`src/rtl/fetch_seq_pkg.sv`:
```
// Shared types and constants for the fetch sequencer: FSM state encoding,
// default fetch-window bounds and the instruction word width.
package fetch_seq_pkg;

  localparam int          INSTR_W      = 32;
  localparam logic [31:0] DEF_RESET_PC = 32'h0000_3000;
  localparam logic [31:0] DEF_PC_MAX   = 32'h0000_6FFC;

  typedef enum logic [2:0] {
    ST_BOOT,
    ST_FETCH,
    ST_ISSUE,
    ST_HALTED,
    ST_FAULT
  } fetch_state_t;

endpackage

```
`src/rtl/fetch_addr_check.sv`:
```
// Combinational fetch-address legality: word aligned and inside the
// inclusive [LO, HI] window.
module fetch_addr_check
  import fetch_seq_pkg::*;
#(
  parameter logic [31:0] LO = DEF_RESET_PC,
  parameter logic [31:0] HI = DEF_PC_MAX
) (
  input  logic [INSTR_W-1:0] i_addr,
  output logic               o_legal
);

  assign o_legal = (i_addr[1:0] == 2'b00) && (i_addr >= LO) && (i_addr <= HI);

endmodule

```
`src/rtl/fetch_sequencer.sv`:
```
// PC sequencer for the P4 MIPS core: fetches over a req/ack memory port,
// hands instructions to decode via valid/stall, applies redirects, halts or faults.
module fetch_sequencer
  import fetch_seq_pkg::*;
#(
  parameter logic [31:0] RESET_PC = DEF_RESET_PC,
  parameter logic [31:0] PC_MAX   = DEF_PC_MAX
) (
  input  logic               clk,
  input  logic               reset,
  output logic               im_req,
  output logic [31:0]        im_addr,
  input  logic               im_ack,
  input  logic [INSTR_W-1:0] im_rdata,
  output logic               instr_valid,
  output logic [INSTR_W-1:0] instr,
  output logic [31:0]        instr_pc,
  input  logic               stall,
  input  logic               redirect_valid,
  input  logic [31:0]        redirect_pc,
  input  logic               halt,
  output logic [31:0]        pc,
  output logic               halted,
  output logic               fault,
  output logic [31:0]        fault_pc,
  output logic [31:0]        issue_cnt
);

  fetch_state_t       r_state;
  logic [31:0]        r_pc;
  logic               r_im_req;
  logic               r_instr_valid;
  logic [INSTR_W-1:0] r_instr;
  logic [31:0]        r_instr_pc;
  logic               r_halted;
  logic               r_fault;
  logic [31:0]        r_fault_pc;
  logic [31:0]        r_issue_cnt;
  logic               r_pend_valid;
  logic [31:0]        r_pend_pc;

  logic               w_redir_any;
  logic [31:0]        w_redir_pc;
  logic [31:0]        w_next_pc;
  logic               w_next_legal;

  // A redirect arriving this cycle is newer than anything pending.
  assign w_redir_any = redirect_valid | r_pend_valid;
  assign w_redir_pc  = redirect_valid ? redirect_pc : r_pend_pc;

  // NOTE: every always_comb output gets a default first so no path infers a latch.
  always_comb begin
    w_next_pc = r_pc;
    case (r_state)
      ST_FETCH: w_next_pc = w_redir_pc;
      ST_ISSUE: w_next_pc = w_redir_any ? w_redir_pc : r_pc + 32'd4;
      default:  w_next_pc = r_pc;
    endcase
  end

  fetch_addr_check #(
    .LO(RESET_PC),
    .HI(PC_MAX)
  ) u_addr_check (
    .i_addr (w_next_pc),
    .o_legal(w_next_legal)
  );

  // NOTE: state uses non-blocking assignments so every register samples pre-edge values.
  always_ff @(posedge clk or negedge reset) begin
    if (!reset) begin
      r_state       <= ST_BOOT;
      r_pc          <= RESET_PC;
      r_im_req      <= 1'b0;
      r_instr_valid <= 1'b0;
      r_instr       <= '0;
      r_instr_pc    <= '0;
      r_halted      <= 1'b0;
      r_fault       <= 1'b0;
      r_fault_pc    <= '0;
      r_issue_cnt   <= '0;
      r_pend_valid  <= 1'b0;
      r_pend_pc     <= '0;
    end else begin
      case (r_state)
        ST_BOOT: begin
          if (w_next_legal) begin
            r_state  <= ST_FETCH;
            r_im_req <= 1'b1;
          end else begin
            r_state    <= ST_FAULT;
            r_fault    <= 1'b1;
            r_fault_pc <= w_next_pc;
          end
        end

        ST_FETCH: begin
          if (im_ack) begin
            if (w_redir_any) begin
              // Fetched word belongs to the wrong path: drop it and refetch.
              r_pend_valid <= 1'b0;
              if (w_next_legal) begin
                r_pc <= w_next_pc;
              end else begin
                r_state    <= ST_FAULT;
                r_im_req   <= 1'b0;
                r_fault    <= 1'b1;
                r_fault_pc <= w_next_pc;
              end
            end else begin
              r_instr       <= im_rdata;
              r_instr_pc    <= r_pc;
              r_im_req      <= 1'b0;
              r_instr_valid <= 1'b1;
              r_state       <= ST_ISSUE;
            end
          end else if (redirect_valid) begin
            r_pend_valid <= 1'b1;
            r_pend_pc    <= redirect_pc;
          end
        end

        ST_ISSUE: begin
          if (!stall) begin
            r_instr_valid <= 1'b0;
            r_issue_cnt   <= r_issue_cnt + 32'd1;
            r_pend_valid  <= 1'b0;
            if (halt) begin
              r_state  <= ST_HALTED;
              r_halted <= 1'b1;
            end else if (w_next_legal) begin
              r_pc     <= w_next_pc;
              r_state  <= ST_FETCH;
              r_im_req <= 1'b1;
            end else begin
              r_state    <= ST_FAULT;
              r_fault    <= 1'b1;
              r_fault_pc <= w_next_pc;
            end
          end else if (redirect_valid) begin
            r_pend_valid <= 1'b1;
            r_pend_pc    <= redirect_pc;
          end
        end

        default: r_state <= r_state;
      endcase
    end
  end

  assign im_req      = r_im_req;
  assign im_addr     = r_pc;
  assign pc          = r_pc;
  assign instr_valid = r_instr_valid;
  assign instr       = r_instr;
  assign instr_pc    = r_instr_pc;
  assign halted      = r_halted;
  assign fault       = r_fault;
  assign fault_pc    = r_fault_pc;
  assign issue_cnt   = r_issue_cnt;

endmodule
```
`config.mk`:
```
export PLATFORM = ihp-sg13g2
export DESIGN_NAME = fetch_sequencer
export DESIGN_NICKNAME = d
export VERILOG_FILES = /design/src/rtl/fetch_seq_pkg.sv /design/src/rtl/fetch_addr_check.sv /design/src/rtl/fetch_sequencer.sv
export SDC_FILE = /design/constraint.sdc
export NUM_CORES = 1
export LEC_CHECK = 0
export ABC_CLOCK_PERIOD_IN_PS = 3550
export BUFFER_PORTS_ARGS = -buffer_cell sg13g2_buf_2
export CORE_AREA = 20 20 198 201
export CTS_CLUSTER_SIZE = 6
export DETAILED_ROUTE_END_ITERATION = 7
export DIE_AREA = 0 0 218 221
export PLACE_DENSITY = 0.87
export SYNTH_ARGS = -nofsm -noshare
export SYNTH_HDL_FRONTEND = slang
export SYNTH_SLANG_ARGS = --single-unit
export TNS_END_PERCENT = 5
```
`constraint.sdc`:
```
create_clock -name clk -period 3.55 [get_ports clk]
set_input_delay 0.1775 -clock clk [delete_from_list [all_inputs] [get_ports clk]]
set_output_delay 0.1775 -clock clk [all_outputs]
set_load 0.05 [all_outputs]
```
`ihp-sg13g2_excerpts/config.mk`:
```
# From ihp-sg13g2/config.mk (excerpt)
# A value set with ?= is a default, which the design's own settings replace.
export DONT_USE_CELLS += \
sg13g2_lgcp_1 \
sg13g2_sighold \
sg13g2_slgcp_1 \
sg13g2_dfrbp_2
export IO_PLACER_V ?= Metal2
export IO_PLACER_H ?= Metal3
export CORE_MARGIN ?= 17.5
export PLACE_DENSITY ?= 0.65
export MIN_ROUTING_LAYER    ?= Metal2
export MAX_ROUTING_LAYER    ?= Metal5
```
`ihp-sg13g2_excerpts/tech.lef`:
```
# From ihp-sg13g2/lef/sg13g2_tech.lef (excerpt)
LAYER Metal1
  TYPE ROUTING ;
  DIRECTION HORIZONTAL ;
  PITCH 0.42 ;
  WIDTH 0.16 ;
END Metal1
LAYER Metal2
  TYPE ROUTING ;
  DIRECTION VERTICAL ;
  PITCH 0.48 ;
  WIDTH 0.20 ;
END Metal2
LAYER Metal3
  TYPE ROUTING ;
  DIRECTION HORIZONTAL ;
  PITCH 0.42 ;
  WIDTH 0.20 ;
END Metal3
LAYER Metal4
  TYPE ROUTING ;
  DIRECTION VERTICAL ;
  PITCH 0.48 ;
  WIDTH 0.20 ;
END Metal4
LAYER Metal5
  TYPE ROUTING ;
  DIRECTION HORIZONTAL ;
  PITCH 0.42 ;
  WIDTH 0.20 ;
END Metal5
# From ihp-sg13g2/lef/sg13g2_stdcell.lef (excerpt)
SITE CoreSite
  CLASS CORE ;
  SIZE 0.48 BY 3.78 ;
END CoreSite
```
`ihp-sg13g2_excerpts/setRC.tcl`:
```
# From ihp-sg13g2/setRC.tcl (excerpt)
# kohm/um and pF/um, for estimates until the routed wires are extracted.
set_layer_rc -layer Metal2 -resistance 2.53519E-03 -capacitance 1.69121E-04
set_layer_rc -layer Metal3 -resistance 1.54329E-03 -capacitance 1.82832E-04
set_layer_rc -layer Metal4 -resistance 6.31424E-04 -capacitance 1.66454E-04
set_layer_rc -layer Metal5 -resistance 6.84051E-04 -capacitance 8.57431E-05
set_wire_rc -signal -resistance 2.07259E-03 -capacitance 1.73072E-04
set_wire_rc -clock -resistance 2.48603E-03 -capacitance 1.44812E-04
```
`ihp-sg13g2_excerpts/cells.lib`:
```
/* Excerpt of the cell library that the flow read, with its values unchanged. Cells: for some kinds
   of gate, the type with the most instances after synthesis. It also covers part of the worst setup
   path after synthesis. Some of that path's arcs have their delay table, with only the index points
   near the path's slews and loads. Of an arc's conditions, only those that set its delay on the
   path are kept. Further tables are examples, with their first few index points only. Other cells,
   attributes and tables are omitted. */
/* ihp-sg13g2/lib/sg13g2_stdcell_typ_1p20V_25C.lib */
library (sg13g2_stdcell_typ_1p20V_25C) {
  delay_model : table_lookup;
  capacitive_load_unit (1,pf);
  leakage_power_unit : "1pW";
  time_unit : "1ns";
  voltage_unit : "1V";
  nom_temperature : 25;
  nom_voltage : 1.2;
  operating_conditions (sg13g2_stdcell_typ_1p20V_25C) {
    process : 1;
    temperature : 25;
    voltage : 1.2;
  }
  power_lut_template (POWER_7x7ds1) {
    variable_1 : input_transition_time;
    variable_2 : total_output_net_capacitance;
  }
  lu_table_template (TIMING_DELAY_7x7ds1) {
    variable_1 : input_net_transition;
    variable_2 : total_output_net_capacitance;
  }
  power_lut_template (passive_POWER_7x1ds1) {
    variable_1 : input_transition_time;
  }
  cell (sg13g2_a221oi_1) {
    area : 14.5152;
    pin (Y) {
      direction : "output";
      function : "!((A1*A2)+(B1*B2)+C1)";
      timing () {
        related_pin : "A2";
        timing_sense : negative_unate;
        timing_type : combinational;
        when : "(A1 * B1 * !B2 * !C1)";
        cell_rise (TIMING_DELAY_7x7ds1) {
          index_1 ("0.0186, 0.0966, 0.174");
          index_2 ("0.001, 0.0234");
          values ( \
            "0.118621, 0.318279", \
            "0.148888, 0.349803", \
            "0.16945, 0.373222" \
          );
        }
      }
    }
    pin (A1) {
      direction : "input";
      capacitance : 0.00296655;
    }
    pin (A2) {
      direction : "input";
      capacitance : 0.00300247;
    }
    pin (B1) {
      direction : "input";
      capacitance : 0.00292453;
    }
    pin (B2) {
      direction : "input";
      capacitance : 0.00302059;
    }
    pin (C1) {
      direction : "input";
      capacitance : 0.0028559;
    }
  }
  cell (sg13g2_and3_1) {
    area : 12.7008;
    pin (X) {
      direction : "output";
      function : "(A*B*C)";
      timing () {
        related_pin : "C";
        timing_sense : positive_unate;
        timing_type : combinational;
        cell_rise (TIMING_DELAY_7x7ds1) {
          index_1 ("0.0186, 0.0966");
          index_2 ("0.001, 0.0234, 0.039");
          values ( \
            "0.102966, 0.178324, 0.22243", \
            "0.132, 0.208011, 0.252019" \
          );
        }
      }
    }
    pin (A) {
      direction : "input";
      capacitance : 0.00253572;
    }
    pin (B) {
      direction : "input";
      capacitance : 0.00251441;
    }
    pin (C) {
      direction : "input";
      capacitance : 0.00252248;
    }
  }
  cell (sg13g2_buf_1) {
    area : 7.2576;
    cell_leakage_power : 110.317;
    pin (X) {
      direction : "output";
      function : "A";
    }
    pin (A) {
      direction : "input";
      capacitance : 0.00226339;
    }
  }
  cell (sg13g2_buf_4) {
    area : 14.5152;
    pin (X) {
      direction : "output";
      function : "A";
      timing () {
        related_pin : "A";
        timing_sense : positive_unate;
        timing_type : combinational;
        cell_rise (TIMING_DELAY_7x7ds1) {
          index_1 ("0.0186, 0.0966, 0.174, 0.3294, 0.6408");
          index_2 ("0.001, 0.0936, 0.156");
          values ( \
            "0.0708627, 0.146472, 0.190494", \
            "0.112562, 0.189354, 0.233147", \
            "0.142069, 0.221334, 0.264958", \
            "0.186016, 0.270647, 0.313167", \
            "0.250398, 0.343617, 0.387176" \
          );
        }
      }
    }
    pin (A) {
      direction : "input";
      capacitance : 0.00370215;
    }
  }
  cell (sg13g2_dfrbpq_1) {
    area : 48.9888;
    cell_leakage_power : 510.516;
    pin (Q) {
      direction : "output";
      function : "IQ";
      timing () {
        related_pin : "CLK";
        timing_sense : non_unate;
        timing_type : rising_edge;
        cell_rise (TIMING_DELAY_7x7ds1) {
          index_1 ("0.0186, 0.0966");
          index_2 ("0.039, 0.0648");
          values ( \
            "0.264872, 0.336742", \
            "0.303134, 0.374646" \
          );
        }
      }
    }
    pin (CLK) {
      direction : "input";
      capacitance : 0.00276968;
      internal_power () {
        rise_power (passive_POWER_7x1ds1) {
          index_1 ("0.0186, 0.0966");
          values ( \
            "0.0110468, 0.0106605" \
          );
        }
      }
    }
    pin (D) {
      direction : "input";
      capacitance : 0.00141962;
    }
    pin (RESET_B) {
      direction : "input";
      capacitance : 0.00508666;
    }
    ff (IQ,IQN) {
      clear : "RESET_B'";
      clocked_on : "CLK";
      next_state : "D";
    }
  }
  cell (sg13g2_mux2_1) {
    area : 18.144;
    cell_leakage_power : 246.339;
    pin (X) {
      direction : "output";
      function : "(!S*A0)+(S*A1)";
      timing () {
        related_pin : "S";
        timing_sense : negative_unate;
        timing_type : combinational;
        when : "(A0 * !A1)";
        cell_rise (TIMING_DELAY_7x7ds1) {
          index_1 ("0.0186, 0.0966");
          index_2 ("0.001, 0.0234, 0.039");
          values ( \
            "0.115562, 0.184804, 0.228487", \
            "0.148863, 0.218209, 0.261906" \
          );
        }
      }
      internal_power () {
        related_pin : "S";
        rise_power (POWER_7x7ds1) {
          index_1 ("0.0186, 0.0966, 0.174");
          index_2 ("0.001, 0.0234, 0.039");
          values ( \
            "0.00907677, 0.00945737, 0.00948487", \
            "0.00898543, 0.00934673, 0.00940513", \
            "0.00895423, 0.00924473, 0.00930633" \
          );
        }
      }
    }
    pin (A0) {
      direction : "input";
      capacitance : 0.00278055;
    }
    pin (A1) {
      direction : "input";
      capacitance : 0.00288461;
    }
    pin (S) {
      direction : "input";
      capacitance : 0.00505031;
    }
  }
  cell (sg13g2_nand2_1) {
    area : 7.2576;
    cell_leakage_power : 81.2456;
    pin (Y) {
      direction : "output";
      function : "!(A*B)";
    }
    pin (A) {
      direction : "input";
      capacitance : 0.00288593;
    }
    pin (B) {
      direction : "input";
      capacitance : 0.00297812;
    }
  }
  cell (sg13g2_nand4_1) {
    area : 10.8864;
    pin (Y) {
      direction : "output";
      function : "!(A*B*C*D)";
      timing () {
        related_pin : "C";
        timing_sense : negative_unate;
        timing_type : combinational;
        cell_fall (TIMING_DELAY_7x7ds1) {
          index_1 ("0.0186, 0.0966");
          index_2 ("0.001, 0.0234");
          values ( \
            "0.0791897, 0.257114", \
            "0.10484, 0.287102" \
          );
        }
      }
    }
    pin (A) {
      direction : "input";
      capacitance : 0.00287103;
    }
    pin (B) {
      direction : "input";
      capacitance : 0.00301034;
    }
    pin (C) {
      direction : "input";
      capacitance : 0.00302907;
    }
    pin (D) {
      direction : "input";
      capacitance : 0.00299934;
    }
  }
  cell (sg13g2_nor4_1) {
    area : 10.8864;
    pin (Y) {
      direction : "output";
      function : "!(A+B+C+D)";
      timing () {
        related_pin : "B";
        timing_sense : negative_unate;
        timing_type : combinational;
        cell_rise (TIMING_DELAY_7x7ds1) {
          index_1 ("0.0186, 0.0966");
          index_2 ("0.001, 0.0234, 0.039");
          values ( \
            "0.110973, 0.377816, 0.561058", \
            "0.136035, 0.404107, 0.587948" \
          );
        }
      }
    }
    pin (A) {
      direction : "input";
      capacitance : 0.00298675;
    }
    pin (B) {
      direction : "input";
      capacitance : 0.003003;
    }
    pin (C) {
      direction : "input";
      capacitance : 0.00297233;
    }
    pin (D) {
      direction : "input";
      capacitance : 0.00283259;
    }
  }
}
```
Cells and area after synthesis, for the excerpt's cell types
{"cell_type": "dfrbpq_1", "n": 200, "total_area_um2": 9797.8}
{"cell_type": "mux2_1", "n": 166, "total_area_um2": 3011.9}
{"cell_type": "nand2_1", "n": 76, "total_area_um2": 551.6}
{"cell_type": "buf_1", "n": 67, "total_area_um2": 486.3}
{"cell_type": "nand4_1", "n": 27, "total_area_um2": 293.9}
{"cell_type": "buf_4", "n": 14, "total_area_um2": 203.2}
{"cell_type": "a221oi_1", "n": 13, "total_area_um2": 188.7}
{"cell_type": "nor4_1", "n": 10, "total_area_um2": 108.9}
{"cell_type": "and3_1", "n": 8, "total_area_um2": 101.6}
{"cell_type": "types not in the excerpt (27)", "n": 330, "total_area_um2": 3668.2}
{"cell_type": "all cells", "n": 911, "total_area_um2": 18412.0}

Cell delays on the worst setup path before layout
Ideal clock, no wire load.
{"block": "synth_launch", "kind": "reg-to-reg", "launch_clk_at_ns": 0.0000}
{"cell_type": "dfrbpq_1", "arc": "CLK -> Q", "edges": "rise -> rise", "input_transition_ns": 0.0000, "output_load_pF": 0.0562, "arc_delay_ns": 0.3036}
{"cell_type": "buf_4", "arc": "A -> X", "edges": "rise -> rise", "input_transition_ns": 0.2344, "output_load_pF": 0.0194, "arc_delay_ns": 0.1753}
{"cell_type": "and4_1", "arc": "B -> X", "edges": "rise -> rise", "input_transition_ns": 0.0462, "output_load_pF": 0.0039, "arc_delay_ns": 0.1486}
{"cell_type": "buf_4", "arc": "A -> X", "edges": "rise -> rise", "input_transition_ns": 0.0450, "output_load_pF": 0.0149, "arc_delay_ns": 0.0964}
{"cell_type": "and3_1", "arc": "C -> X", "edges": "rise -> rise", "input_transition_ns": 0.0333, "output_load_pF": 0.0027, "arc_delay_ns": 0.1140}
{"cell_type": "buf_2", "arc": "A -> X", "edges": "rise -> rise", "input_transition_ns": 0.0313, "output_load_pF": 0.0154, "arc_delay_ns": 0.0843}
{"cell_type": "nand4_1", "arc": "C -> Y", "edges": "rise -> fall", "input_transition_ns": 0.0434, "output_load_pF": 0.0058, "arc_delay_ns": 0.1259}
{"cell_type": "a221oi_1", "arc": "A2 -> Y", "edges": "fall -> rise", "input_transition_ns": 0.1087, "output_load_pF": 0.0031, "arc_delay_ns": 0.1712}
{"cell_type": "nand4_1", "arc": "D -> Y", "edges": "rise -> fall", "input_transition_ns": 0.1107, "output_load_pF": 0.0030, "arc_delay_ns": 0.1284}
{"cell_type": "nor4_1", "arc": "B -> Y", "edges": "fall -> rise", "input_transition_ns": 0.0831, "output_load_pF": 0.0024, "arc_delay_ns": 0.1479}
{"cell_type": "and4_1", "arc": "A -> X", "edges": "rise -> rise", "input_transition_ns": 0.1097, "output_load_pF": 0.0039, "arc_delay_ns": 0.1587}
{"cell_type": "buf_4", "arc": "A -> X", "edges": "rise -> rise", "input_transition_ns": 0.0432, "output_load_pF": 0.0209, "arc_delay_ns": 0.1003}
{"cell_type": "nand4_1", "arc": "B -> Y", "edges": "rise -> fall", "input_transition_ns": 0.0389, "output_load_pF": 0.0036, "arc_delay_ns": 0.0984}
{"cell_type": "buf_4", "arc": "A -> X", "edges": "fall -> fall", "input_transition_ns": 0.0814, "output_load_pF": 0.0387, "arc_delay_ns": 0.1191}
{"cell_type": "buf_8", "arc": "A -> X", "edges": "fall -> fall", "input_transition_ns": 0.0454, "output_load_pF": 0.0274, "arc_delay_ns": 0.0852}
{"cell_type": "mux2_1", "arc": "S -> X", "edges": "fall -> rise", "input_transition_ns": 0.0267, "output_load_pF": 0.0014, "arc_delay_ns": 0.1203}
{"block": "synth_capture", "arrival_ns": 2.1775, "required_time_ns": 3.4281, "setup_slack_ns": 1.2506}

==> results.md <==
Logic synthesis:
- The netlist uses 36 different library cells.
- By count the netlist is led by 200 x dfrbpq_1, 166 x mux2_1, 76 x nand2_1.
- After synthesis, the cell types taking the most area are dfrbpq_1 53%, mux2_1 16%, nand2_1 3.0%.
- The synthesized design devotes to its leading area cell type a little over half of total area.
- The post-synthesis average cell area is 20.21 um^2.
- The most used flip-flop cell after synthesis is dfrbpq_1.
- For this run, the register share of the synthesized area comes to 53.21%.
- Yosys instantiated no cell more often than dfrbpq_1.
- The top cell type by total area after synthesis is dfrbpq_1.
- In this run, synthesis produced a sequential element count of 200.
- For this run, the number of Yosys warnings is 1.
- The number of nets produced by synthesis is ~980.
- The synthesized netlist occupies a cell area of ~0.018 mm^2.
- The post-synthesis cell count is between 900 and 1000.

Global route:
- In the global route stage, overall resource usage came out at about an eighth.
- The number of global-route vias before repair is roughly 8500.
- For this run the aggregate overflow at the end of global routing stands at 0.
- Entering global routing, the biggest net connects 17 pins.
- The initial antenna violation count is 0.
- The wire length of the first global-routing pass is 65800 um.

Die:
- Measured along the y axis, the die boundary spans between 200 and 250 um.
- The die area is around 0.048 mm^2.
- The initialized floorplan defines 47 standard-cell rows.
- The effective utilization at floorplan is 58.36%.
- The number of tap instances is 0.
- The die width is between 200 and 250 um.
- The region available for standard cell placement spans around 0.032 mm^2.
- The number of top-level pins is around 270.

STA:
- The worst hold slack is about 0.023 ns.
- Setup slack on the critical path of the routed design comes to 0.4459 ns.
- Setup violations remaining at the end of the flow were counted as 0.
- The setup TNS is 0 ns.
- The worst slew margin relative to its limit is between 80 and 90%.
- At the pin with the least slew margin, the transition time is around 0.47 ns.
- The max-slew violation total from the final report came to 0.
- Setup repair after global routing left no endpoint under its margin.
- The final worst clock skew is roughly 0.010 ns.
- Counting I/O delays and the setup requirement, the final critical path takes roughly 3.1 ns.
- The post-route clock period utilization is about 87%.
- The final hold violation count is 0.
- The maximum clock rate is between 300 and 400 MHz.
- The number of max-fanout violations in the final report came to 1.

CTS:
- Once the clock tree was built, the resizer swapped 0 gates to a different size.
- The clock tree from TritonCTS is built.
- Once the clock tree was built, the setup fixing pass inserted 0 buffers.
- After clock tree synthesis, the clock-pin slew on the worst setup and hold paths is 0.03 ns.
- The insertion delay of the later-clocked pin in the worst-skew pair is 0.38 ns.
- The longest clock path from root to sink contains 3 buffers.
- In this run, CTS created clock tree buffers numbering 49.
- The quantity of hold-fixing buffers added after cts is 54.
- The H-tree level count is 5.
- The root buffer cell is buf_8.
- The CTS sink count is 200.

Critical path:
- The worst setup path is launched from a flop.
- Data arrives at the worst endpoint at 3.36 ns.
- Along the worst path, the maximum fanout reaches 8.
- The cell family contributing the most delay on the critical path is buffers and inverters.
- The cell that appears most often on the critical path is buf_1.
- STA classifies the critical path endpoint as a flop.
- The setup path with the least slack is of type flop to flop.
- The required time of the critical path is 3.80 ns.
- For this run, the slowest stage of the critical path takes roughly 0.4 ns.
- The worst-path cell with the longest stage delay is a221oi_1.
- The number of buffer and inverter instances along the worst setup path is 5.
- Traced cell by cell, the critical path runs through buf_1, nand2b_1, a221oi_1, buf_1, buf_1, nor2_1, a221oi_1, nand4_1, nor4_1, and4_1, nand4_1, buf_4, buf_1, mux2_1.

Drt:
- The detailed-route DRC error count is 0.
- The Metal4 wire length is 2411 um.
- The first detailed-routing pass took 5 iterations.
- The total routed wirelength is between 40000 and 50000 um.
- Detailed routing placed a total of 19490 um of wire on Metal3.
- The first routing iteration left 620 violations.
- The average via count per standard cell is between 6 and 7.
- The count of nets left with antenna violations once routing finished came out at 0.
- After detailed routing, the wire length on Metal2 is 22650 um.
- Dividing the detail-routed wire length by the instance count gives around 35 um.
- The count of vias placed by the detailed router is 8407.

Power and ir drop:
- The leakage power of the design is roughly 750 nW.
- The maximum vdd drop is 5.904 mV.
- Power spread over the standard cell area amounts to around 340 mW/mm^2.
- The overall power of the completed layout is around 8 mW.

Run status:
- The flow ran to the end, but the final reports show violations.
- The final reports fail on fanout limit.

Place:
- Before CTS, the worst setup slack after placement is between 0.5 and 0.6 ns.
- The placed cell count is roughly 1200.
- The count of input and output buffers is between 200 and 300.
- The final HPWL from detailed placement is around 33000 um.
- The congestion estimate from routability-driven global placement came to ~0.58.

Final layout:
- The final-layout fill cell count is between 1000 and 1500.
- In the final design database the tool counted 1353 nets.
- The post-synthesis to final-layout area growth is 24.09%.
- Summing all multi-input logic gate instances after layout gives roughly 0.0072 mm^2.
- In the final layout, the share of cells above drive strength 1 is about a quarter.
- The final cell count without fillers is around 1300.
- 0 antenna diodes ended up in the layout.
- The sequential cells in the finished layout cover a total of just under 0.01 mm^2.

Worst hold path:
- The class of the worst hold path is input pin to flop.

Flow run:
- Across the run, the number of max-cap violations was 0.
==> cell families after synthesis <==
family	synth area share (%)
AND/OR/NAND/NOR	15.25
XOR/XNOR	2.680
flip-flops	53.21
AO/OA/AOI/OAI	5.033
buffers and inverters	7.460
multiplexers	16.36
==> worst register-to-register path: cells and delay by family, from the launching register on <==
kind / cells / stage delay (ns)
simple gates: 6 / 0.98
mux: 1 / 0.19
flops: 1 / 0.24
buf+inv: 5 / 1.01
compound gates: 2 / 0.55
==> state kept, by name (all words and copies together) (netlist names) <==
name,count
r_state,3
fault_pc,32
instr_valid,1
instr_pc,32
r_pend_valid,1
r_pend_pc,32
im_req,1
fault,1
issue_cnt,32
instr,32
halted,1
im_addr,32
==> worst paths after layout <==
| kind | from | endpoint | slack, ns | cells past startpoint |
|---|---|---|---|---|
| setup reg to reg | r_state[1] | im_addr[9] | 0.45 | 14 |
| setup / recovery | r_state[1] | im_addr[9] | 0.45 | 14 |
| hold reg to reg | instr_pc[29] | instr_pc[29] | 0.28 | 2 |
| hold / removal | redirect_pc[0] | r_pend_pc[0] | 0.02 | 2 |
| min in group asynchronous | reset | instr_pc[6] | 0.06 | 1 |
| max in group asynchronous | reset | issue_cnt[29] | 2.49 | 6 |
==> layout by cell type, fill, tap and decap left out, types with 24 or more instances in the layout <==
master,n
buf_2,271
dfrbpq_1,200
mux2_1,166
buf_1,101
nand2_1,76
dlygate4sd3_1,59
and2_1,36
nand3_1,34
buf_8,33
o21ai_1,28
a21oi_1,28
nand4_1,27
inv_1,25
nor2_1,24
==> through the flow <==
stage	area [um^2]	util, %
floorplan	18410	-
global placement	20340	64.46
detailed placement	20340	64.46
CTS	22770	72.16
global route	22850	72.42
finish	22850	72.42
==> power by group <==
part           internal [mW]  total, mW  switching [mW]
clock network           1.35       2.05           0.706
logic                  0.660       1.82            1.16
registers               3.78       4.00           0.229
total                   5.78       7.87            2.09
==> metal layers <==
layer,global-route usage (%),share of wire (%),vias to the layer above
Metal1,-,-,4085
Metal2,31.00,51,3945
Metal3,18.35,44,373
Metal4,0.5659,5.4,4
Metal5,0,0.049,-
==> final cells by class <==
| cell class | count | area share [%] |
|---|---|---|
| clock inverter | 8 | 0.1906 |
| clock buffer | 49 | 6.583 |
| inverter | 17 | 0.4050 |
| sequential | 200 | 42.88 |
| timing repair buffer | 432 | 18.25 |
| multi-input combinational | 583 | 31.69 |
No activity file was read; power rests on OpenSTA's default activity.
